This design was run with a modified .lib file in place of the original IHP SG13G2 PDK's. Gate delays, capacitances and power were changed (see the excerpt below), so these are not the results of the original IHP SG13G2. The PDK's .lef, .gds and wire RC files are unchanged.

==> src/rtl/sonar_trigger_if.sv <==
// Signal bundle between the ranging controller and sonar_trigger.
// The controller drives en/echo; the trigger sequencer drives the status outputs.
interface sonar_trigger_if;
  logic       en;
  logic       echo;
  logic       trig;
  logic       busy;
  logic       done;
  logic       timeout;
  logic [7:0] to_cnt;

  modport master (
    output en, echo,
    input  trig, busy, done, timeout, to_cnt
  );

  modport slave (
    input  en, echo,
    output trig, busy, done, timeout, to_cnt
  );
endinterface

==> src/rtl/sonar_trigger.sv <==
// Ultrasonic trigger sequencer: periodic trigger pulse plus echo-window supervision.
// Optional macro SONAR_TIMEOUT_EN enables echo wait/length limits, timeout and to_cnt.
module sonar_trigger #(
  parameter int TRIG_US      = 10,
  parameter int PERIOD_US    = 60000,
  parameter int ECHO_WAIT_US = 30000,
  parameter int ECHO_MAX_US  = 25000
) (
  input  logic           clk_1m,
  input  logic           rst,
  sonar_trigger_if.slave bus
);

  localparam logic [15:0] TRIG_LAST   = 16'(TRIG_US - 1);
  localparam logic [15:0] PERIOD_LAST = 16'(PERIOD_US - 1);
`ifdef SONAR_TIMEOUT_EN
  localparam logic [15:0] WAIT_LAST   = 16'(ECHO_WAIT_US - 1);
  localparam logic [15:0] MAX_LAST    = 16'(ECHO_MAX_US - 1);
`endif

  typedef enum logic [2:0] {
    S_IDLE,
    S_TRIG,
    S_WAIT_RISE,
    S_WAIT_FALL,
    S_HOLD
  } state_t;

  state_t      state_q, state_d;
  logic [15:0] cyc_q, cyc_d;
  logic [15:0] ph_q, ph_d;
  logic        echo_s1_q, echo_s2_q, echo_s3_q;
  logic        en_q;
  logic        trig_q;
  logic        done_q, done_d;
  logic        echo_rise, echo_fall;

  // Echo pin is asynchronous: two-flop synchronizer, third flop for edge detect.
  always_ff @(posedge clk_1m or negedge rst) begin
    if (!rst) begin
      echo_s1_q <= 1'b0;
      echo_s2_q <= 1'b0;
      echo_s3_q <= 1'b0;
      en_q      <= 1'b0;
    end else begin
      echo_s1_q <= bus.echo;
      echo_s2_q <= echo_s1_q;
      echo_s3_q <= echo_s2_q;
      en_q      <= bus.en;
    end
  end

  assign echo_rise =  echo_s2_q & ~echo_s3_q;
  assign echo_fall = ~echo_s2_q &  echo_s3_q;

`ifdef SONAR_TIMEOUT_EN
  logic       tmo_q, tmo_d;
  logic [7:0] to_cnt_q, to_cnt_d;
`endif

  always_comb begin
    state_d = state_q;
    done_d  = 1'b0;
`ifdef SONAR_TIMEOUT_EN
    tmo_d   = 1'b0;
`endif
    case (state_q)
      S_IDLE: begin
        if (en_q) state_d = S_TRIG;
      end
      S_TRIG: begin
        if (ph_q == TRIG_LAST) state_d = S_WAIT_RISE;
      end
      S_WAIT_RISE: begin
        if (echo_rise) begin
          state_d = S_WAIT_FALL;
`ifdef SONAR_TIMEOUT_EN
        end else if (ph_q == WAIT_LAST) begin
          tmo_d   = 1'b1;
          state_d = S_HOLD;
`endif
        end
      end
      S_WAIT_FALL: begin
        // A fall on the same cycle as the length limit counts as a good echo.
        if (echo_fall) begin
          done_d  = 1'b1;
          state_d = S_HOLD;
`ifdef SONAR_TIMEOUT_EN
        end else if (ph_q == MAX_LAST) begin
          tmo_d   = 1'b1;
          state_d = S_HOLD;
`endif
        end
      end
      S_HOLD: begin
        // '>=' covers a late HOLD entry when the echo window has no limit.
        if (cyc_q >= PERIOD_LAST) state_d = en_q ? S_TRIG : S_IDLE;
      end
      default: state_d = S_IDLE;
    endcase
  end

  always_comb begin
    cyc_d = cyc_q;
    if (state_d == S_TRIG && state_q != S_TRIG) begin
      cyc_d = '0;
    end else if (state_q != S_IDLE && cyc_q != 16'hFFFF) begin
      cyc_d = cyc_q + 16'd1;
    end

    ph_d = ph_q;
    if (state_d != state_q) begin
      ph_d = '0;
    end else if (ph_q != 16'hFFFF) begin
      ph_d = ph_q + 16'd1;
    end
  end

  always_ff @(posedge clk_1m or negedge rst) begin
    if (!rst) begin
      state_q <= S_IDLE;
      cyc_q   <= '0;
      ph_q    <= '0;
      trig_q  <= 1'b0;
      done_q  <= 1'b0;
    end else begin
      state_q <= state_d;
      cyc_q   <= cyc_d;
      ph_q    <= ph_d;
      trig_q  <= (state_d == S_TRIG);
      done_q  <= done_d;
    end
  end

`ifdef SONAR_TIMEOUT_EN
  always_comb begin
    to_cnt_d = to_cnt_q;
    if (done_d) begin
      to_cnt_d = '0;
    end else if (tmo_d && to_cnt_q != 8'hFF) begin
      to_cnt_d = to_cnt_q + 8'd1;
    end
  end

  always_ff @(posedge clk_1m or negedge rst) begin
    if (!rst) begin
      tmo_q    <= 1'b0;
      to_cnt_q <= '0;
    end else begin
      tmo_q    <= tmo_d;
      to_cnt_q <= to_cnt_d;
    end
  end

  assign bus.timeout = tmo_q;
  assign bus.to_cnt  = to_cnt_q;
`else
  assign bus.timeout = 1'b0;
  assign bus.to_cnt  = '0;
`endif

  assign bus.trig = trig_q;
  assign bus.busy = (state_q != S_IDLE);
  assign bus.done = done_q;

endmodule
==> src/flat_wrapper.sv <==
// flat-port wrapper written by rule: the top's interface ports become plain ports
module sonar_trigger_flat 
#(
  parameter int TRIG_US      = 10,
  parameter int PERIOD_US    = 60000,
  parameter int ECHO_WAIT_US = 30000,
  parameter int ECHO_MAX_US  = 25000
)
  (clk_1m, rst, bus_en, bus_echo, bus_trig, bus_busy, bus_done, bus_timeout, bus_to_cnt);
  sonar_trigger_if bus_i ();
  input  logic clk_1m;
  input  logic rst;
  input wire logic [$bits(bus_i.en)-1:0] bus_en;
  input wire logic [$bits(bus_i.echo)-1:0] bus_echo;
  output wire logic [$bits(bus_i.trig)-1:0] bus_trig;
  output wire logic [$bits(bus_i.busy)-1:0] bus_busy;
  output wire logic [$bits(bus_i.done)-1:0] bus_done;
  output wire logic [$bits(bus_i.timeout)-1:0] bus_timeout;
  output wire logic [$bits(bus_i.to_cnt)-1:0] bus_to_cnt;
  assign bus_i.en = bus_en;
  assign bus_i.echo = bus_echo;
  assign bus_trig = bus_i.trig;
  assign bus_busy = bus_i.busy;
  assign bus_done = bus_i.done;
  assign bus_timeout = bus_i.timeout;
  assign bus_to_cnt = bus_i.to_cnt;
  sonar_trigger #(.TRIG_US(TRIG_US), .PERIOD_US(PERIOD_US), .ECHO_WAIT_US(ECHO_WAIT_US), .ECHO_MAX_US(ECHO_MAX_US)) u_core (.clk_1m(clk_1m), .rst(rst), .bus(bus_i));
endmodule
==> config.mk <==
export PLATFORM = ihp-sg13g2
export DESIGN_NAME = sonar_trigger_flat
export DESIGN_NICKNAME = d
export VERILOG_FILES = /design/src/rtl/sonar_trigger_if.sv /design/src/rtl/sonar_trigger.sv /design/src/flat_wrapper.sv
export SDC_FILE = /design/constraint.sdc
export NUM_CORES = 1
export LEC_CHECK = 0
export ABC_AREA = 1
export BUFFER_PORTS_ARGS = -buffer_cell sg13g2_buf_2
export CAP_MARGIN = 15
export CORE_ASPECT_RATIO = 1.2
export CORE_MARGIN = 24
export CORE_UTILIZATION = 45
export DETAILED_ROUTE_END_ITERATION = 16
export GPL_ROUTABILITY_DRIVEN = 1
export HOLD_SLACK_MARGIN = 0.05
export LIB_FILES = /design/modified/sg13g2_stdcell_typ_1p20V_25C.lib
export PLACE_DENSITY_LB_ADDON = 0.3
export RECOVER_POWER = 25
export SETUP_SLACK_MARGIN = 0.2
export SYNTH_ARGS = -nofsm -noshare
export SYNTH_HDL_FRONTEND = slang
export SYNTH_SLANG_ARGS = --single-unit
==> constraint.sdc <==
create_clock -name clk_1m -period 0.9 [get_ports clk_1m]
set_input_delay 0.045 -clock clk_1m [delete_from_list [all_inputs] [get_ports clk_1m]]
set_output_delay 0.045 -clock clk_1m [all_outputs]
set_load 0.01 [all_outputs]
==> ihp-sg13g2_excerpts/config.mk <==
# Some lines of ihp-sg13g2/config.mk
# The design's config.mk overrides what is set with ?=.
export DONT_USE_CELLS += \
sg13g2_lgcp_1 \
sg13g2_sighold \
sg13g2_slgcp_1 \
sg13g2_dfrbp_2
export IO_PLACER_V ?= Metal2
export IO_PLACER_H ?= Metal3
export CORE_MARGIN ?= 17.5
export PLACE_DENSITY ?= 0.65
export MIN_ROUTING_LAYER    ?= Metal2
export MAX_ROUTING_LAYER    ?= Metal5
==> ihp-sg13g2_excerpts/tech.lef <==
# Some lines of ihp-sg13g2/lef/sg13g2_tech.lef
LAYER Metal1
  TYPE ROUTING ;
  DIRECTION HORIZONTAL ;
  PITCH 0.42 ;
  WIDTH 0.16 ;
END Metal1
LAYER Metal2
  TYPE ROUTING ;
  DIRECTION VERTICAL ;
  PITCH 0.48 ;
  WIDTH 0.20 ;
END Metal2
LAYER Metal3
  TYPE ROUTING ;
  DIRECTION HORIZONTAL ;
  PITCH 0.42 ;
  WIDTH 0.20 ;
END Metal3
LAYER Metal4
  TYPE ROUTING ;
  DIRECTION VERTICAL ;
  PITCH 0.48 ;
  WIDTH 0.20 ;
END Metal4
LAYER Metal5
  TYPE ROUTING ;
  DIRECTION HORIZONTAL ;
  PITCH 0.42 ;
  WIDTH 0.20 ;
END Metal5
# Some lines of ihp-sg13g2/lef/sg13g2_stdcell.lef
SITE CoreSite
  CLASS CORE ;
  SIZE 0.48 BY 3.78 ;
END CoreSite
==> ihp-sg13g2_excerpts/setRC.tcl <==
# Some lines of ihp-sg13g2/setRC.tcl
# kohm/um and pF/um, for estimates until the routed wires are extracted.
set_layer_rc -layer Metal2 -resistance 2.53519E-03 -capacitance 1.69121E-04
set_layer_rc -layer Metal3 -resistance 1.54329E-03 -capacitance 1.82832E-04
set_layer_rc -layer Metal4 -resistance 6.31424E-04 -capacitance 1.66454E-04
set_layer_rc -layer Metal5 -resistance 6.84051E-04 -capacitance 8.57431E-05
set_wire_rc -signal -resistance 2.07259E-03 -capacitance 1.73072E-04
set_wire_rc -clock -resistance 2.48603E-03 -capacitance 1.44812E-04
==> ihp-sg13g2_excerpts/modified/cells.lib <==
/* Modified .lib (not the original IHP SG13G2 values) */
/* Excerpt of the modified library that the flow read. Cells: for some kinds of gate, the type with
   the most total area after synthesis of the first run. Some cells of the worst setup path after
   layout of the first run are included. Some of that path's arcs have their delay table, with only
   the index points near the path's slews and loads. The other tables are samples, cut to their
   first index points. Other cells, attributes and tables are omitted. */
/* /design/modified/sg13g2_stdcell_typ_1p20V_25C.lib (modified) */
library (sg13g2_stdcell_typ_1p20V_25C) {
  delay_model : table_lookup;
  capacitive_load_unit (1,pf);
  leakage_power_unit : "1pW";
  time_unit : "1ns";
  voltage_unit : "1V";
  input_threshold_pct_fall : 50;
  input_threshold_pct_rise : 50;
  nom_voltage : 1.2;
  output_threshold_pct_fall : 50;
  output_threshold_pct_rise : 50;
  slew_lower_threshold_pct_fall : 20;
  slew_lower_threshold_pct_rise : 20;
  slew_upper_threshold_pct_fall : 80;
  slew_upper_threshold_pct_rise : 80;
  power_lut_template (POWER_7x7ds1) {
    variable_1 : input_transition_time;
    variable_2 : total_output_net_capacitance;
  }
  lu_table_template (TIMING_DELAY_7x7ds1) {
    variable_1 : input_net_transition;
    variable_2 : total_output_net_capacitance;
  }
  power_lut_template (passive_POWER_7x1ds1) {
    variable_1 : input_transition_time;
  }
  cell (sg13g2_a21oi_1) {
    area : 9.072;
    cell_leakage_power : 127.069;
    pin (Y) {
      direction : "output";
      function : "!((A1*A2)+B1)";
      max_capacitance : 0.3;
      timing () {
        related_pin : "A1";
        timing_sense : negative_unate;
        timing_type : combinational;
        cell_rise (TIMING_DELAY_7x7ds1) {
          index_1 ("0.0186, 0.0966, 0.174");
          index_2 ("0.001, 0.0234");
          values ( \
            "0.0426883, 0.16262", \
            "0.0661095, 0.192157", \
            "0.0789303, 0.216991" \
          );
        }
      }
    }
    pin (A1) {
      direction : "input";
      capacitance : 0.00334545;
      rise_capacitance : 0.00331437;
      fall_capacitance : 0.00337653;
    }
    pin (A2) {
      direction : "input";
      capacitance : 0.00338493;
      rise_capacitance : 0.00343636;
      fall_capacitance : 0.00333351;
    }
    pin (B1) {
      direction : "input";
      capacitance : 0.0031949;
      rise_capacitance : 0.00327317;
      fall_capacitance : 0.00311665;
    }
  }
  cell (sg13g2_buf_1) {
    area : 7.2576;
    cell_leakage_power : 237.182;
    pin (X) {
      direction : "output";
      function : "A";
      max_capacitance : 0.3;
    }
    pin (A) {
      direction : "input";
      capacitance : 0.00239919;
      rise_capacitance : 0.00243029;
      fall_capacitance : 0.00236809;
    }
  }
  cell (sg13g2_buf_8) {
    area : 23.5872;
    pin (X) {
      direction : "output";
      function : "A";
      max_capacitance : 2.4;
      timing () {
        related_pin : "A";
        timing_sense : positive_unate;
        timing_type : combinational;
        cell_rise (TIMING_DELAY_7x7ds1) {
          index_1 ("0.0186, 0.0966");
          index_2 ("0.001, 0.1872");
          values ( \
            "0.03017, 0.0695039", \
            "0.0505864, 0.0905553" \
          );
        }
      }
    }
    pin (A) {
      direction : "input";
      capacitance : 0.00907973;
      rise_capacitance : 0.00923138;
      fall_capacitance : 0.00892808;
    }
  }
  cell (sg13g2_dfrbpq_1) {
    area : 48.9888;
    cell_leakage_power : 954.665;
    pin (Q) {
      direction : "output";
      function : "IQ";
      max_capacitance : 0.3;
      timing () {
        related_pin : "CLK";
        timing_sense : non_unate;
        timing_type : rising_edge;
        cell_fall (TIMING_DELAY_7x7ds1) {
          index_1 ("0.0186, 0.0966, 0.174");
          index_2 ("0.001, 0.0234, 0.039");
          values ( \
            "0.0833139, 0.112924, 0.131615", \
            "0.103623, 0.133301, 0.152066", \
            "0.117276, 0.146938, 0.165682" \
          );
        }
      }
    }
    pin (CLK) {
      direction : "input";
      capacitance : 0.00315744;
      rise_capacitance : 0.00338506;
      fall_capacitance : 0.00289187;
      internal_power () {
        rise_power (passive_POWER_7x1ds1) {
          index_1 ("0.0186, 0.0966, 0.174");
          values ( \
            "0.0106049, 0.0102341, 0.0102594" \
          );
        }
      }
    }
    pin (D) {
      direction : "input";
      capacitance : 0.00161837;
      rise_capacitance : 0.00160686;
      fall_capacitance : 0.00162988;
    }
    pin (RESET_B) {
      direction : "input";
      capacitance : 0.00579879;
      rise_capacitance : 0.00581011;
      fall_capacitance : 0.00578935;
    }
    ff (IQ,IQN) {
      clear : "RESET_B'";
      clocked_on : "CLK";
      next_state : "D";
    }
  }
  cell (sg13g2_inv_1) {
    area : 5.4432;
    cell_leakage_power : 97.0249;
    pin (Y) {
      direction : "output";
      function : "!(A)";
      max_capacitance : 0.3;
      internal_power () {
        related_pin : "A";
        rise_power (POWER_7x7ds1) {
          index_1 ("0.0186, 0.0966");
          index_2 ("0.001, 0.0234, 0.039");
          values ( \
            "0.00110841, 0.00142535, 0.00142099", \
            "0.00110808, 0.00124892, 0.00130488" \
          );
        }
      }
    }
    pin (A) {
      direction : "input";
      capacitance : 0.0029248;
      rise_capacitance : 0.00297758;
      fall_capacitance : 0.00287202;
    }
  }
  cell (sg13g2_inv_2) {
    area : 7.2576;
    pin (Y) {
      direction : "output";
      function : "!(A)";
      max_capacitance : 0.6;
      timing () {
        related_pin : "A";
        timing_sense : negative_unate;
        timing_type : combinational;
        cell_fall (TIMING_DELAY_7x7ds1) {
          index_1 ("0.0186, 0.0966");
          index_2 ("0.001, 0.0468, 0.078");
          values ( \
            "0.0105547, 0.0437168, 0.0647552", \
            "0.020873, 0.0715219, 0.0945744" \
          );
        }
      }
    }
    pin (A) {
      direction : "input";
      capacitance : 0.00578838;
      rise_capacitance : 0.00589193;
      fall_capacitance : 0.00568482;
    }
  }
  cell (sg13g2_nand2_1) {
    area : 7.2576;
    cell_leakage_power : 168.991;
    pin (Y) {
      direction : "output";
      function : "!(A*B)";
      max_capacitance : 0.3;
      timing () {
        related_pin : "A";
        timing_sense : negative_unate;
        timing_type : combinational;
        cell_rise (TIMING_DELAY_7x7ds1) {
          index_1 ("0.0186, 0.0966");
          index_2 ("0.001, 0.0234");
          values ( \
            "0.0118134, 0.0451674", \
            "0.0227269, 0.0673468" \
          );
        }
      }
      internal_power () {
        related_pin : "B";
        rise_power (POWER_7x7ds1) {
          index_1 ("0.0186, 0.0966");
          index_2 ("0.001, 0.0234, 0.039");
          values ( \
            "0.0022826, 0.00245524, 0.00242636", \
            "0.00210409, 0.00229595, 0.00230203" \
          );
        }
      }
    }
    pin (A) {
      direction : "input";
      capacitance : 0.00308795;
      rise_capacitance : 0.00313257;
      fall_capacitance : 0.00304332;
    }
    pin (B) {
      direction : "input";
      capacitance : 0.00318659;
      rise_capacitance : 0.00331275;
      fall_capacitance : 0.00306041;
    }
  }
  cell (sg13g2_nor2_1) {
    area : 7.2576;
    cell_leakage_power : 111.117;
    pin (Y) {
      direction : "output";
      function : "!(A+B)";
      max_capacitance : 0.3;
    }
    pin (A) {
      direction : "input";
      capacitance : 0.00386166;
      rise_capacitance : 0.00382547;
      fall_capacitance : 0.00389786;
    }
    pin (B) {
      direction : "input";
      capacitance : 0.00370721;
      rise_capacitance : 0.00380082;
      fall_capacitance : 0.00361358;
    }
  }
  cell (sg13g2_nor2_2) {
    area : 10.8864;
    pin (Y) {
      direction : "output";
      function : "!(A+B)";
      max_capacitance : 0.3;
      timing () {
        related_pin : "A";
        timing_sense : negative_unate;
        timing_type : combinational;
        cell_rise (TIMING_DELAY_7x7ds1) {
          index_1 ("0.0186, 0.0966, 0.174");
          index_2 ("0.001, 0.0234");
          values ( \
            "0.0307278, 0.0828383", \
            "0.0489279, 0.10678", \
            "0.0581805, 0.125369" \
          );
        }
      }
    }
    pin (A) {
      direction : "input";
      capacitance : 0.00737022;
      rise_capacitance : 0.00731215;
      fall_capacitance : 0.00742828;
    }
    pin (B) {
      direction : "input";
      capacitance : 0.00711749;
      rise_capacitance : 0.00730392;
      fall_capacitance : 0.00693104;
    }
  }
  cell (sg13g2_o21ai_1) {
    area : 9.072;
    cell_leakage_power : 167.165;
    pin (Y) {
      direction : "output";
      function : "!((A1+A2)*B1)";
      max_capacitance : 0.3;
      timing () {
        related_pin : "A1";
        timing_sense : negative_unate;
        timing_type : combinational;
        cell_rise (TIMING_DELAY_7x7ds1) {
          index_1 ("0.0186, 0.0966, 0.174");
          index_2 ("0.001, 0.0234");
          values ( \
            "0.0668415, 0.223627", \
            "0.0953483, 0.256032", \
            "0.113884, 0.283765" \
          );
        }
      }
    }
    pin (A1) {
      direction : "input";
      capacitance : 0.00441673;
      rise_capacitance : 0.00453808;
      fall_capacitance : 0.00429539;
    }
    pin (A2) {
      direction : "input";
      capacitance : 0.00437619;
      rise_capacitance : 0.00462108;
      fall_capacitance : 0.00413129;
    }
    pin (B1) {
      direction : "input";
      capacitance : 0.00420462;
      rise_capacitance : 0.0043225;
      fall_capacitance : 0.00408673;
    }
  }
  cell (sg13g2_tielo) {
    area : 7.2576;
    cell_leakage_power : 100.077;
    pin (L_LO) {
      direction : "output";
      function : "0";
    }
  }
  cell (sg13g2_xor2_1) {
    area : 14.5152;
    cell_leakage_power : 275.377;
    pin (X) {
      direction : "output";
      function : "(A^B)";
      max_capacitance : 0.3;
      timing () {
        related_pin : "A";
        timing_sense : non_unate;
        timing_type : combinational;
        cell_rise (TIMING_DELAY_7x7ds1) {
          index_1 ("0.0186, 0.0966, 0.174");
          index_2 ("0.001, 0.0234");
          values ( \
            "0.0346485, 0.112494", \
            "0.0515304, 0.132023", \
            "0.0618615, 0.148462" \
          );
        }
      }
    }
    pin (A) {
      direction : "input";
      capacitance : 0.00746885;
      rise_capacitance : 0.00755775;
      fall_capacitance : 0.00737994;
    }
    pin (B) {
      direction : "input";
      capacitance : 0.00667629;
      rise_capacitance : 0.0067818;
      fall_capacitance : 0.00657079;
    }
  }
}
(results with the modified .lib)
# Cells and area after synthesis of the first run, for the excerpt's cell types
[synth_cells_by_type]
columns = ["cell_type", "count", "area_um2"]
rows = [
  ["dfrbpq_1", 41, 2008.5],
  ["nand2_1", 97, 704.0],
  ["inv_1", 90, 489.9],
  ["buf_1", 9, 65.3],
  ["inv_2", 7, 50.8],
  ["buf_8", 2, 47.2],
  ["xor2_1", 3, 43.5],
  ["nor2_1", 5, 36.3],
  ["o21ai_1", 2, 18.1],
  ["a21oi_1", 1, 9.1],
  ["tielo", 1, 7.3],
  ["other types (11)", 82, 834.6],
  ["all cells", 340, 4314.6],
]

# Slew, load and delay along the final worst setup path of the first run
# With extracted wires. A load is pins plus wire; the timer also models wire resistance, so a delay can differ from the table's value at that load.
[layout_launch]
kind = "register to register"
launch_clk_at_ns = 0.1174
[layout_path_arcs]
columns = ["cell_type", "arc", "edge_in_out", "wire_delay_in_ns", "input_slew_ns", "fanout", "load_cap_pF", "arc_delay_ns", "out_arrival_ns"]
rows = [
  ["dfrbpq_1", "CLK to Q", "rise to fall", 0.0000, 0.0252, 3, 0.0115, 0.0989, 0.2162],
  ["inv_1", "A to Y", "fall to rise", 0.0001, 0.0236, 3, 0.0153, 0.0388, 0.2551],
  ["nand4_1", "C to Y", "rise to fall", 0.0001, 0.0418, 1, 0.0136, 0.0975, 0.3527],
  ["nor2_2", "A to Y", "fall to rise", 0.0002, 0.0928, 2, 0.0152, 0.0844, 0.4373],
  ["nand2_1", "A to Y", "rise to fall", 0.0003, 0.0652, 1, 0.0051, 0.0327, 0.4703],
  ["nand2_1", "A to Y", "fall to rise", 0.0000, 0.0247, 1, 0.0039, 0.0171, 0.4875],
  ["nand4_1", "A to Y", "rise to fall", 0.0000, 0.0149, 1, 0.0046, 0.0442, 0.5317],
  ["nand2b_2", "A_N to Y", "fall to fall", 0.0001, 0.0452, 3, 0.0161, 0.0684, 0.6001],
  ["nand2_2", "B to Y", "fall to rise", 0.0001, 0.0316, 1, 0.0074, 0.0199, 0.6201],
  ["inv_2", "A to Y", "rise to fall", 0.0000, 0.0156, 2, 0.0089, 0.0158, 0.6359],
  ["nand2_2", "A to Y", "fall to rise", 0.0000, 0.0114, 4, 0.0298, 0.0304, 0.6664],
  ["buf_8", "A to X", "rise to rise", 0.0005, 0.0407, 8, 0.0452, 0.0450, 0.7119],
  ["nand2b_1", "B to Y", "rise to fall", 0.0007, 0.0191, 1, 0.0051, 0.0287, 0.7413],
  ["inv_1", "A to Y", "fall to rise", 0.0001, 0.0223, 1, 0.0037, 0.0179, 0.7593],
]
[layout_path_end]
t_arrival_ns = 0.7593
required_time_ns = 0.9547
slack_ns = 0.1954

(results with the modified .lib)
==> results.sh, run 1 <==
export IMPL_cts_buffer_depth=2
export IMPL_p_int_mw=3.56
export IMPL_p_sw_mw=1.24
export IMPL_report_final_hold_viol_count=0
export IMPL_drc=0
export IMPL_io_pins=16
export IMPL_drt_iter0_drc=93
export IMPL_diodes=0
export IMPL_hold_path_class="flip-flop to flip-flop"
export IMPL_synth_area_sq_um=4310
export IMPL_rsz0062_at_grt="true"
export IMPL_critPathRequiredTime_ns=0.95
export IMPL_grt_max_degree=9
export IMPL_dpl_hpwl_microns=4720
export IMPL_run_status="finished clean"
export IMPL_cp_start_kind="flip-flop"
export IMPL_nets=394
export IMPL_setup_viol=0
export IMPL_die_area_sq_um=21300
export IMPL_die_x_microns=137
export IMPL_synthToLayoutAreaGrowth_pct=15.4
export IMPL_initial_core_util_pct=47.4
export IMPL_core_area_sq_um=9110
export IMPL_power_density_nw_per_um2=963
export IMPL_routed_via_count=1892
export IMPL_antenna_found_initial=0
export IMPL_worst_slack_ns=0.195
export IMPL_leakagePower_nw=500
export IMPL_finalWirelength_microns=6380
export IMPL_finalCritPeriodShare_pct=78.3
export IMPL_pwr_share_seq_pct=58.2
export IMPL_die_h_microns=155
export IMPL_numCtsBuffers=9
export IMPL_firstDrtPassIters=4
export IMPL_grt_overflow=0
export IMPL_rows=27
export IMPL_ys_seq_elements=41
export IMPL_p_sw_share_pct=25.8
export IMPL_ys_warn_count=1
export IMPL_yosys_top_cells_area="dfrbpq_1 (47%), nand2_1 (16%), inv_1 (11%)"
export IMPL_grt_first_pass_wirelength_microns=10200
export IMPL_globalplace_congestion=0.470
export IMPL_htree_levels=3
export IMPL_path_class="flip-flop to flip-flop"
export IMPL_synth_cell_types=22
export IMPL_pwr_share_clk_pct=15.8
export IMPL_finalClockSkew_ns=0.00305
export IMPL_cts_tree="built"
export IMPL_fmax_mhz=1420
export IMPL_grt_pass1_vias=1875
export IMPL_ant_nets=0
export IMPL_cts_root_buf="buf_4"
export IMPL_slew_viol_final=0
export IMPL_relSlewSlack_pct=94.3
export IMPL_synth_top_area_cell="dfrbpq_1"
export IMPL_clk_transition_reported_paths_ns=0.03
export IMPL_syn_mean_instance_area_sq_um=12.7
export IMPL_netlist_area_leader_share_pct=46.6
export IMPL_max_vdd_ir_drop_mv=11.7
export IMPL_drv_cap=0
export IMPL_worstPathArrival_ns=0.76
export IMPL_portBuffers=6
export IMPL_pre_cts_ws_ns=0.148
export IMPL_cts_sinks=41
export IMPL_yosysSeqAreaShare_pct=46.6
export IMPL_period_needed_ns=0.705
export IMPL_drv_fanout=0
export IMPL_avgViaCountPerCell=4.79
export IMPL_p_comb_share_pct=26.1
export IMPL_synth_cells=340
export IMPL_wl_per_cell_microns=16.1
export IMPL_track_usage_pct=4.19
export IMPL_end_kind="flip-flop"
export IMPL_drive_gt1_share_pct=19.7
export IMPL_taps=0
export IMPL_fin_setup_tns_ns=0
export IMPL_clock_latency_ns=0.12
export IMPL_tightest_slew_ns=0.143
export IMPL_worstPathMaxFanout=8
[flip-flops by register name (all words and copies together), names as in the netlist]
signal and cells:
u_core.cyc_q 16, u_core.ph_q 16, u_core.state_q 3, u_core.bus.done 1
u_core.bus.trig 1, u_core.echo_s1_q 1, u_core.echo_s2_q 1, u_core.echo_s3_q 1
u_core.en_q 1
[through the flow]
stage	hold WS (ns)	instance area [sq um]	power, mW	utilization, %	instances
2_1_floorplan	0.0624	4370	3.52	-	348
3_5_place_dp	0.0934	4410	3.73	48.4	357
3_3_place_gp	0.0932	4410	3.71	48.4	357
4_1_cts	0.102	4670	4.54	51.3	380
6_report	0.102	4980	4.79	54.6	395
5_1_grt	0.106	4980	5.06	54.6	395
[repair_timing]
| action | in CTS | in global routing |
|---|---|---|
| setup endpoints to repair | 29 | 32 |
| hold endpoints to repair | 3 | 0 |
| pin swaps | 1 | 16 |
| resized for setup | 9 | 53 |
| hold buffers | 3 | 0 |
| setup buffers | 4 | 15 |
[worst paths after layout]
path                                             start                            to  slack [ns]  cells past startpoint
min                         u_core.echo_s1_q$_DFF_PN0_    u_core.echo_s2_q$_DFF_PN0_        0.10                      0
max reg2reg                u_core.ph_q[14]$_DFFE_PN0P_  u_core.cyc_q[12]$_DFFE_PN0P_        0.20                     13
min reg2reg                 u_core.echo_s1_q$_DFF_PN0_    u_core.echo_s2_q$_DFF_PN0_        0.10                      0
max                        u_core.ph_q[14]$_DFFE_PN0P_  u_core.cyc_q[12]$_DFFE_PN0P_        0.20                     13
min in group asynchronous                          rst   u_core.cyc_q[5]$_DFFE_PN0P_        0.28                      2
max in group asynchronous                          rst    u_core.ph_q[0]$_DFFE_PN0P_        0.35                      4
[layout by cell type (no fill, tap or decap), types with 10 or more instances in the layout]
cell	instances
nand2_1	76
nand2b_1	20
nand3_1	26
nand3b_1	11
inv_2	11
dfrbpq_2	10
dfrbpq_1	31
buf_4	13
inv_1	92
nand4_1	12
buf_1	26
nand2_2	27
[cell families after synthesis]
kind of cell           Yosys count  synth area share, %
AO/OA/AOI/OAI                    3                0.631
XOR/XNOR                         4                 1.35
buffers and inverters          111                 15.9
flip-flops                      41                 46.6
other                            1                0.168
AND/OR/NAND/NOR                180                 35.4
[layer usage]
layer   global-route usage [%]  wire length, microns  vias up
Metal1                       -                     -     1119
Metal2                    11.7                  3910      750
Metal3                    5.84                  2320       23
Metal4                       0                   152        0
Metal5                       0                     0        -
[cell usage after synthesis]
cell      instances
buf_1             9
nand2_2           6
xor2_1            3
nor3_1            1
buf_4             1
o21ai_1           2
nor2_1            5
nand3_1          26
tielo             1
dfrbpq_1         41
a21oi_1           1
nand3b_1         11
buf_8             2
inv_4             1
buf_2             1
nand2b_1         21
inv_1            90
inv_2             7
nand2_1          97
nand4_1          12
xnor2_1           1
nand2b_2          1
[power groups by stage]
stage	logic, mW	clock network, mW	registers [mW]
after floorplan	0.763	0	2.75
after global placement	0.937	0	2.78
after detailed placement	0.954	0	2.78
after CTS	0.984	0.790	2.77
after global routing	1.39	0.864	2.81
final	1.25	0.756	2.79
[layout make-up]
| type | count | area, sq um |
|---|---|---|
| clock inverters | 7 | 38.1 |
| repair buffers | 44 | 454 |
| flip-flops and latches | 41 | 2030 |
| fillers | 527 | 4130 |
| inverters | 98 | 564 |
| tie cells | 9 | 65.3 |
| clock buffers | 9 | 131 |
| multi-input cells | 187 | 1700 |
[worst max-delay path: stages (launching register included)]
cell and delay [ns]:
dfrbpq_1 0.10, inv_1 0.04, nand4_1 0.10, nor2_2 0.08
nand2_1 0.03, nand2_1 0.02, nand4_1 0.04, nand2b_2 0.07
nand2_2 0.02, inv_2 0.02, nand2_2 0.03, buf_8 0.05
nand2b_1 0.03, inv_1 0.02
Power figures use the tool's default switching activity.
==> inputs of run 2 (changes only) <==
--- a/config.mk
+++ b/config.mk
@@ -5,7 +5,7 @@
 export SDC_FILE = /design/constraint.sdc
 export NUM_CORES = 1
 export LEC_CHECK = 0
-export ABC_AREA = 1
+export ABC_AREA = 0
 export BUFFER_PORTS_ARGS = -buffer_cell sg13g2_buf_2
 export CAP_MARGIN = 15
 export CORE_ASPECT_RATIO = 1.2
==> constraint.sdc (replaced) <==
create_clock -name clk_1m -period 0.8 [get_ports clk_1m]
set_input_delay 0.04 -clock clk_1m [delete_from_list [all_inputs] [get_ports clk_1m]]
set_output_delay 0.04 -clock clk_1m [all_outputs]
set_load 0.01 [all_outputs]
(results with the modified .lib)
==> results.sh, run 2 <==
export IMPL_synth_top_area_cell="dfrbpq_1"
export IMPL_io_pins=16
export IMPL_netlist_area_leader_share_pct=47.5
export IMPL_clock_latency_ns=0.11
export IMPL_multiInputGateArea_sq_um=2140
export IMPL_ys_flop_type="dfrbpq_1"
export IMPL_worstPathMaxFanout=3
export IMPL_cts_root_buf="buf_4"
export IMPL_grt_first_pass_wirelength_microns=13100
export IMPL_die_area_sq_um=21100
export IMPL_synth_cells=260
export IMPL_reg_top3="u_core.cyc_q x16, u_core.ph_q x16, u_core.state_q x3"
export IMPL_grt_overflow=0
export IMPL_drive_gt1_share_pct=31.3
export IMPL_synth_cell_types=32
export IMPL_layout_commonest_cell="buf_1"
export IMPL_ys_seq_elements=41
export IMPL_worstPathArrival_ns=0.79
export IMPL_grt_max_degree=9
export IMPL_dpl_hpwl_microns=5530
export IMPL_hold_start="u_core.echo_s1_q$_DFF_PN0_"
export IMPL_whs_path_depth=0
export IMPL_period_needed_ns=0.746
export IMPL_fin_setup_tns_ns=0
export IMPL_syn_mean_instance_area_sq_um=16.3
export IMPL_r2r_end="u_core.cyc_q[1]$_DFFE_PN0P_"
export IMPL_yosysSeqAreaShare_pct=47.5
export IMPL_drv_cap=0
export IMPL_nets=370
export IMPL_finalWirelength_microns=8280
export IMPL_finalCritPeriodShare_pct=93.3
export IMPL_wl_per_cell_microns=22.3
export IMPL_numCtsBuffers=9
export IMPL_power_total_mw=5.19
export IMPL_rows=27
export IMPL_fmax_mhz=1340
export IMPL_rsz0062_at_grt="true"
export IMPL_cts_buffer_depth=2
export IMPL_die_h_microns=154
export IMPL_drv_fanout=0
export IMPL_globalplace_congestion=0.462
export IMPL_regToRegSetupSlack_ns=0.05
export IMPL_cts_sinks=41
export IMPL_track_usage_pct=5.37
export IMPL_firstDrtPassIters=4
export IMPL_antenna_found_initial=0
export IMPL_run_status="finished clean"
export IMPL_yosys_top_cells_area="dfrbpq_1 (47%), a221oi_1 (6.5%), a21oi_1 (5.6%)"
export IMPL_ys_warn_count=1
export IMPL_use_metal4_pct=0
export IMPL_regArea_sq_um=2050
export IMPL_fin_hold_ws_ns=0.104
export IMPL_ant_nets=0
export IMPL_relSlewSlack_pct=93.1
export IMPL_cts_tree="built"
export IMPL_die_x_microns=137
export IMPL_busiest_layer="Metal2"
export IMPL_routed_via_count=2281
export IMPL_critPathRequiredTime_ns=0.84
export IMPL_finalClockSkew_ns=0.00259
export IMPL_taps=0
export IMPL_avgViaCountPerCell=6.15
export IMPL_netlist_top_cells_count="dfrbpq_1 (41), a21oi_1 (26), a221oi_1 (19), inv_1 (17), buf_1 (16)"
export IMPL_hold_path_class="flip-flop to flip-flop"
export IMPL_report_final_hold_viol_count=0
export IMPL_synth_most_common_cell="dfrbpq_1"
export IMPL_hold_end="u_core.echo_s2_q$_DFF_PN0_"
export IMPL_power_density_nw_per_um2=919
export IMPL_grtUsagemetal2_pct=14.7
export IMPL_metal3_usage_pct=7.51
export IMPL_end_kind="flip-flop"
export IMPL_r2r_cells=7
export IMPL_layout_common_cells="buf_1 (62), buf_2 (30), inv_1 (23), dfrbpq_2 (22)"
export IMPL_htree_levels=3
export IMPL_post_route_util_pct=62.6
export IMPL_reg2reg_from="u_core.cyc_q[13]$_DFFE_PN0P_"
export IMPL_drt_iter0_drc=184
export IMPL_diodes=0
export IMPL_slew_viol_final=0
export IMPL_grt_pass1_vias=2183
export IMPL_synthToLayoutAreaGrowth_pct=33.3
export IMPL_num_fill_cells=451
export IMPL_initial_core_util_pct=47.0
export IMPL_max_vdd_ir_drop_mv=13.0
export IMPL_synth_area_sq_um=4230
export IMPL_setup_viol=0
export IMPL_drc=0
export IMPL_tightest_slew_ns=0.173
export IMPL_core_area_sq_um=9010
export IMPL_path_class="flip-flop to flip-flop"
export IMPL_leakagePower_nw=438
export IMPL_clk_transition_reported_paths_ns=0.02
export IMPL_portBuffers=6
export IMPL_cp_start_kind="flip-flop"
run 2: cell types whose count changed after synthesis, sizes merged, moves of 6 or more:
cell / previous run / this run
nand2: 103 / 7
inv: 98 / 17
a21oi: 1 / 27
a221oi: 0 / 19
nand2b: 22 / 5
and2: 0 / 12
nand3: 26 / 14
nor4: 0 / 11
o21ai: 2 / 13
buf: 13 / 23
xnor2: 1 / 11
nand3b: 11 / 4
nor2: 5 / 11
run 2: what timing repair did:
action | in CTS | in global routing
setup buffers | 35 | 19
gates resized for setup | 46 | 31
pin swaps | 52 | 28
hold buffers | 3 | 0
endpoints found under the setup margin | 37 | 36
endpoints found under the hold margin | 7 | 0
run 2: final cells by class:
cell class	count	share of cell area, %
clock buffers	9	2.32
tie cells	9	1.16
clock inverters	7	0.675
repair buffers	110	19.8
flip-flops and latches	41	36.3
multi-input cells	178	38.0
inverters	17	1.67
run 2: metal layers:
| layer | vias up | routed length [microns] | part of all wire (%) |
|---|---|---|---|
| Metal3 | 78 | 2990 | 36 |
| Metal2 | 1013 | 4870 | 59 |
| Metal1 | 1190 | - | - |
| Metal5 | - | 0 | 0 |
| Metal4 | 0 | 416 | 5.0 |
run 2: kinds of logic (layout without fill, tap and decap cells):
| group | after synthesis | after routing | synth area share, % |
|---|---|---|---|
| other cells | 1 | 9 | 0.171 |
| xor+xnor | 13 | 13 | 4.46 |
| simple gates | 96 | 96 | 22.8 |
| mux | 4 | 4 | 1.71 |
| compound gates | 65 | 65 | 16.9 |
| flops | 41 | 41 | 47.5 |
| buf+inv | 40 | 143 | 6.56 |
run 2: worst max-delay path by stage:
stage,startpoint,endpoint,slack [ns],cells after the start
after detailed placement,u_core.cyc_q[3]$_DFFE_PN0P_,u_core.ph_q[3]$_DFFE_PN0P_,-0.10,9
after floorplan,u_core.cyc_q[0]$_DFFE_PN0P_,u_core.cyc_q[1]$_DFFE_PN0P_,0.06,5
after global routing,u_core.ph_q[15]$_DFFE_PN0P_,u_core.ph_q[10]$_DFFE_PN0P_,-0.007,7
after global placement,u_core.cyc_q[3]$_DFFE_PN0P_,u_core.ph_q[0]$_DFFE_PN0P_,0.02,8
final,u_core.cyc_q[13]$_DFFE_PN0P_,u_core.cyc_q[1]$_DFFE_PN0P_,0.05,7
after CTS,u_core.ph_q[15]$_DFFE_PN0P_,u_core.ph_q[2]$_DFFE_PN0P_,0.06,7
run 2: worst max-delay path: stages (launching register included):
cell and delay [ns]:
dfrbpq_1 0.10, and3_1 0.13, buf_1 0.04, buf_2 0.04
and2_2 0.12, a21oi_2 0.07, a21o_1 0.11, a22oi_1 0.06
run 2: power by group:
part           switching [mW]  internal [mW]
clock network           0.503          0.344
logic                   0.508          0.438
registers               0.238           3.15
total                    1.25           3.94
run 2: through the flow:
stage | cells | worst slack [ns] | instance area, sq um
after CTS | 352 | 0.0565 | 5350
after global placement | 297 | 0.0191 | 4660
after floorplan | 268 | 0.0597 | 4450
after global routing | 371 | -0.00663 | 5640
final | 371 | 0.0536 | 5640
after detailed placement | 298 | -0.105 | 4660
==> inputs of run 3 (changes only) <==
--- a/config.mk
+++ b/config.mk
@@ -7,7 +7,6 @@
 export LEC_CHECK = 0
 export ABC_AREA = 0
 export BUFFER_PORTS_ARGS = -buffer_cell sg13g2_buf_2
-export CAP_MARGIN = 15
 export CORE_ASPECT_RATIO = 1.2
 export CORE_MARGIN = 24
 export CORE_UTILIZATION = 45
==> constraint.sdc (replaced) <==
create_clock -name clk_1m -period 0.8 [get_ports clk_1m]
set_input_delay 0.04 -clock clk_1m [delete_from_list [all_inputs] [get_ports clk_1m]]
set_output_delay 0.04 -clock clk_1m [all_outputs]
set_load 0.05 [all_outputs]
(results with the modified .lib)
==> results.sh, run 3 (synthesized netlist as in run 2, its figures left out) <==
export IMPL_portBuffers=6
export IMPL_numCtsBuffers=9
export IMPL_relSlewSlack_pct=93.7
export IMPL_max_vdd_ir_drop_mv=7.89
export IMPL_hold_start="u_core.echo_s1_q$_DFF_PN0_"
export IMPL_avgViaCountPerCell=6.29
export IMPL_core_area_sq_um=9010
export IMPL_power_density_nw_per_um2=933
export IMPL_finalWirelength_microns=8940
export IMPL_die_h_microns=154
export IMPL_rows=27
export IMPL_diodes=0
export IMPL_dp_cells=297
export IMPL_wl_per_cell_microns=23.7
export IMPL_grt_overflow=0
export IMPL_report_final_hold_viol_count=0
export IMPL_grtUsagemetal2_pct=15.9
export IMPL_cp_num_buf_inv=3
export IMPL_p_int_mw=3.97
export IMPL_drc=0
export IMPL_slowest_stage="a221oi_1"
export IMPL_drv_fanout=0
export IMPL_io_pins=16
export IMPL_crit_chain="nor2_2 -> a21oi_2 -> o21ai_1 -> nand3_1 -> buf_1 -> buf_2 -> buf_8 -> a221oi_1"
export IMPL_pwr_share_seq_pct=63.6
export IMPL_cpPeakStageDelay_ns=0.15
export IMPL_setup_viol=0
export IMPL_firstDrtPassIters=4
export IMPL_fmax_mhz=1290
export IMPL_htree_levels=3
export IMPL_layout_cells_non_filler=377
export IMPL_worstPathMaxFanout=3
export IMPL_grt_max_degree=9
export IMPL_tightest_slew_ns=0.159
export IMPL_pre_cts_ws_ns=0.00852
export IMPL_layout_common_cells="buf_1 (72), dfrbpq_2 (29), buf_2 (25), inv_1 (22), a221oi_1 (19)"
export IMPL_hold_end="u_core.echo_s2_q$_DFF_PN0_"
export IMPL_drv_cap=0
export IMPL_taps=0
export IMPL_worst_slack_ns=0.0231
export IMPL_die_area_sq_um=21100
export IMPL_die_x_microns=137
export IMPL_slew_viol_final=0
export IMPL_ant_nets=0
export IMPL_rsz0062_at_grt="true"
export IMPL_cts_buffer_depth=2
export IMPL_nets=376
export IMPL_pwr_share_clk_pct=16.7
export IMPL_leakagePower_nw=429
export IMPL_reg_top3="u_core.cyc_q x16, u_core.ph_q x16, u_core.state_q x3"
export IMPL_finalClockSkew_ns=0.00324
export IMPL_r2r_cells=8
export IMPL_run_status="finished clean"
export IMPL_routed_via_count=2371
export IMPL_synthToLayoutAreaGrowth_pct=34.5
export IMPL_grt_first_pass_wirelength_microns=13600
export IMPL_track_usage_pct=5.73
export IMPL_path_class="flip-flop to flip-flop"
export IMPL_clk_transition_reported_paths_ns=0.02
export IMPL_cp_start_kind="flip-flop"
export IMPL_critPathRequiredTime_ns=0.84
export IMPL_dpl_hpwl_microns=5490
export IMPL_metal3_usage_pct=7.80
export IMPL_post_route_util_pct=63.2
export IMPL_reg2reg_from="u_core.cyc_q[7]$_DFFE_PN0P_"
export IMPL_fin_setup_tns_ns=0
export IMPL_p_sw_mw=1.34
export IMPL_worstPathArrival_ns=0.81
export IMPL_cts_sinks=41
export IMPL_finalCritPeriodShare_pct=97.1
export IMPL_grt_pass1_vias=2217
export IMPL_globalplace_congestion=0.457
export IMPL_clock_latency_ns=0.12
export IMPL_end_kind="flip-flop"
export IMPL_num_fill_cells=462
export IMPL_cts_tree="built"
export IMPL_antenna_found_initial=0
export IMPL_busiest_layer="Metal2"
export IMPL_drt_iter0_drc=191
export IMPL_p_comb_share_pct=19.7
export IMPL_layout_commonest_cell="buf_1"
export IMPL_drive_gt1_share_pct=31.6
export IMPL_hold_path_class="flip-flop to flip-flop"
export IMPL_crit_family="compound AO/OA/AOI/OAI gates"
export IMPL_cts_root_buf="buf_4"
export IMPL_regToRegSetupSlack_ns=0.02
export IMPL_initial_core_util_pct=47.0
export IMPL_whs_path_depth=0
export IMPL_use_metal4_pct=0
export IMPL_fin_hold_ws_ns=0.103
export IMPL_p_sw_share_pct=25.3
export IMPL_r2r_end="u_core.cyc_q[11]$_DFFE_PN0P_"
export IMPL_period_needed_ns=0.777
-- run 3: cell count changes in the layout (fill, tap and decap cells not counted), sizes merged --
cell and delta:
buf +6
-- run 3: layer usage --
| metal | wire [microns] | vias to the layer above | part of all wire [%] |
|---|---|---|---|
| Metal1 | - | 1200 | - |
| Metal2 | 5340 | 1080 | 60 |
| Metal3 | 3180 | 88 | 36 |
| Metal4 | 404 | 3 | 4.5 |
| Metal5 | 21 | - | 0.23 |
-- run 3: repair_timing --
item                                    in CTS  in global routing
endpoints found under the hold margin        8                  0
hold buffers                                 3                  0
pin swaps                                   41                 23
setup buffers                               40                 21
resized for setup                           67                 22
endpoints found under the setup margin      37                 37
-- run 3: cell type report --
type                            count  area, sq um  share of cell area [%]
Sequential cell                    41         2060                    36.2
Clock buffer                        9          131                    2.29
Multi-Input combinational cell    178         2130                    37.3
Timing Repair Buffer              116         1170                    20.6
Inverter                           17         99.8                    1.75
Tie cell                            9         65.3                    1.15
Clock inverter                      7         38.1                   0.669
-- run 3: how the worst max path moves through the flow --
stage | from | to | slack, ns | cells past startpoint
2_1_floorplan | u_core.cyc_q[0]$_DFFE_PN0P_ | u_core.cyc_q[1]$_DFFE_PN0P_ | 0.06 | 5
3_3_place_gp | u_core.cyc_q[3]$_DFFE_PN0P_ | u_core.ph_q[0]$_DFFE_PN0P_ | 0.02 | 8
3_5_place_dp | u_core.ph_q[5]$_DFFE_PN0P_ | u_core.ph_q[11]$_DFFE_PN0P_ | 0.009 | 6
4_1_cts | u_core.ph_q[15]$_DFFE_PN0P_ | u_core.ph_q[4]$_DFFE_PN0P_ | 0.07 | 7
5_1_grt | u_core.echo_s2_q$_DFF_PN0_ | u_core.cyc_q[11]$_DFFE_PN0P_ | -0.03 | 8
6_report | u_core.cyc_q[7]$_DFFE_PN0P_ | u_core.cyc_q[11]$_DFFE_PN0P_ | 0.02 | 8
-- run 3: through the flow --
stage	total power, mW	instance area, sq um
6_report	5.31	5700
5_1_grt	5.55	5700
4_1_cts	5.23	5420
3_5_place_dp	4.19	4600
3_3_place_gp	4.18	4600
2_1_floorplan	3.98	4460
-- run 3: power groups by stage --
stage | combinational [mW] | sequential [mW] | clock (mW)
after CTS | 0.942 | 3.37 | 0.914
after global routing | 1.15 | 3.41 | 0.994
after detailed placement | 0.790 | 3.40 | 0
final | 1.04 | 3.38 | 0.887
after floorplan | 0.606 | 3.37 | 0
after global placement | 0.780 | 3.40 | 0
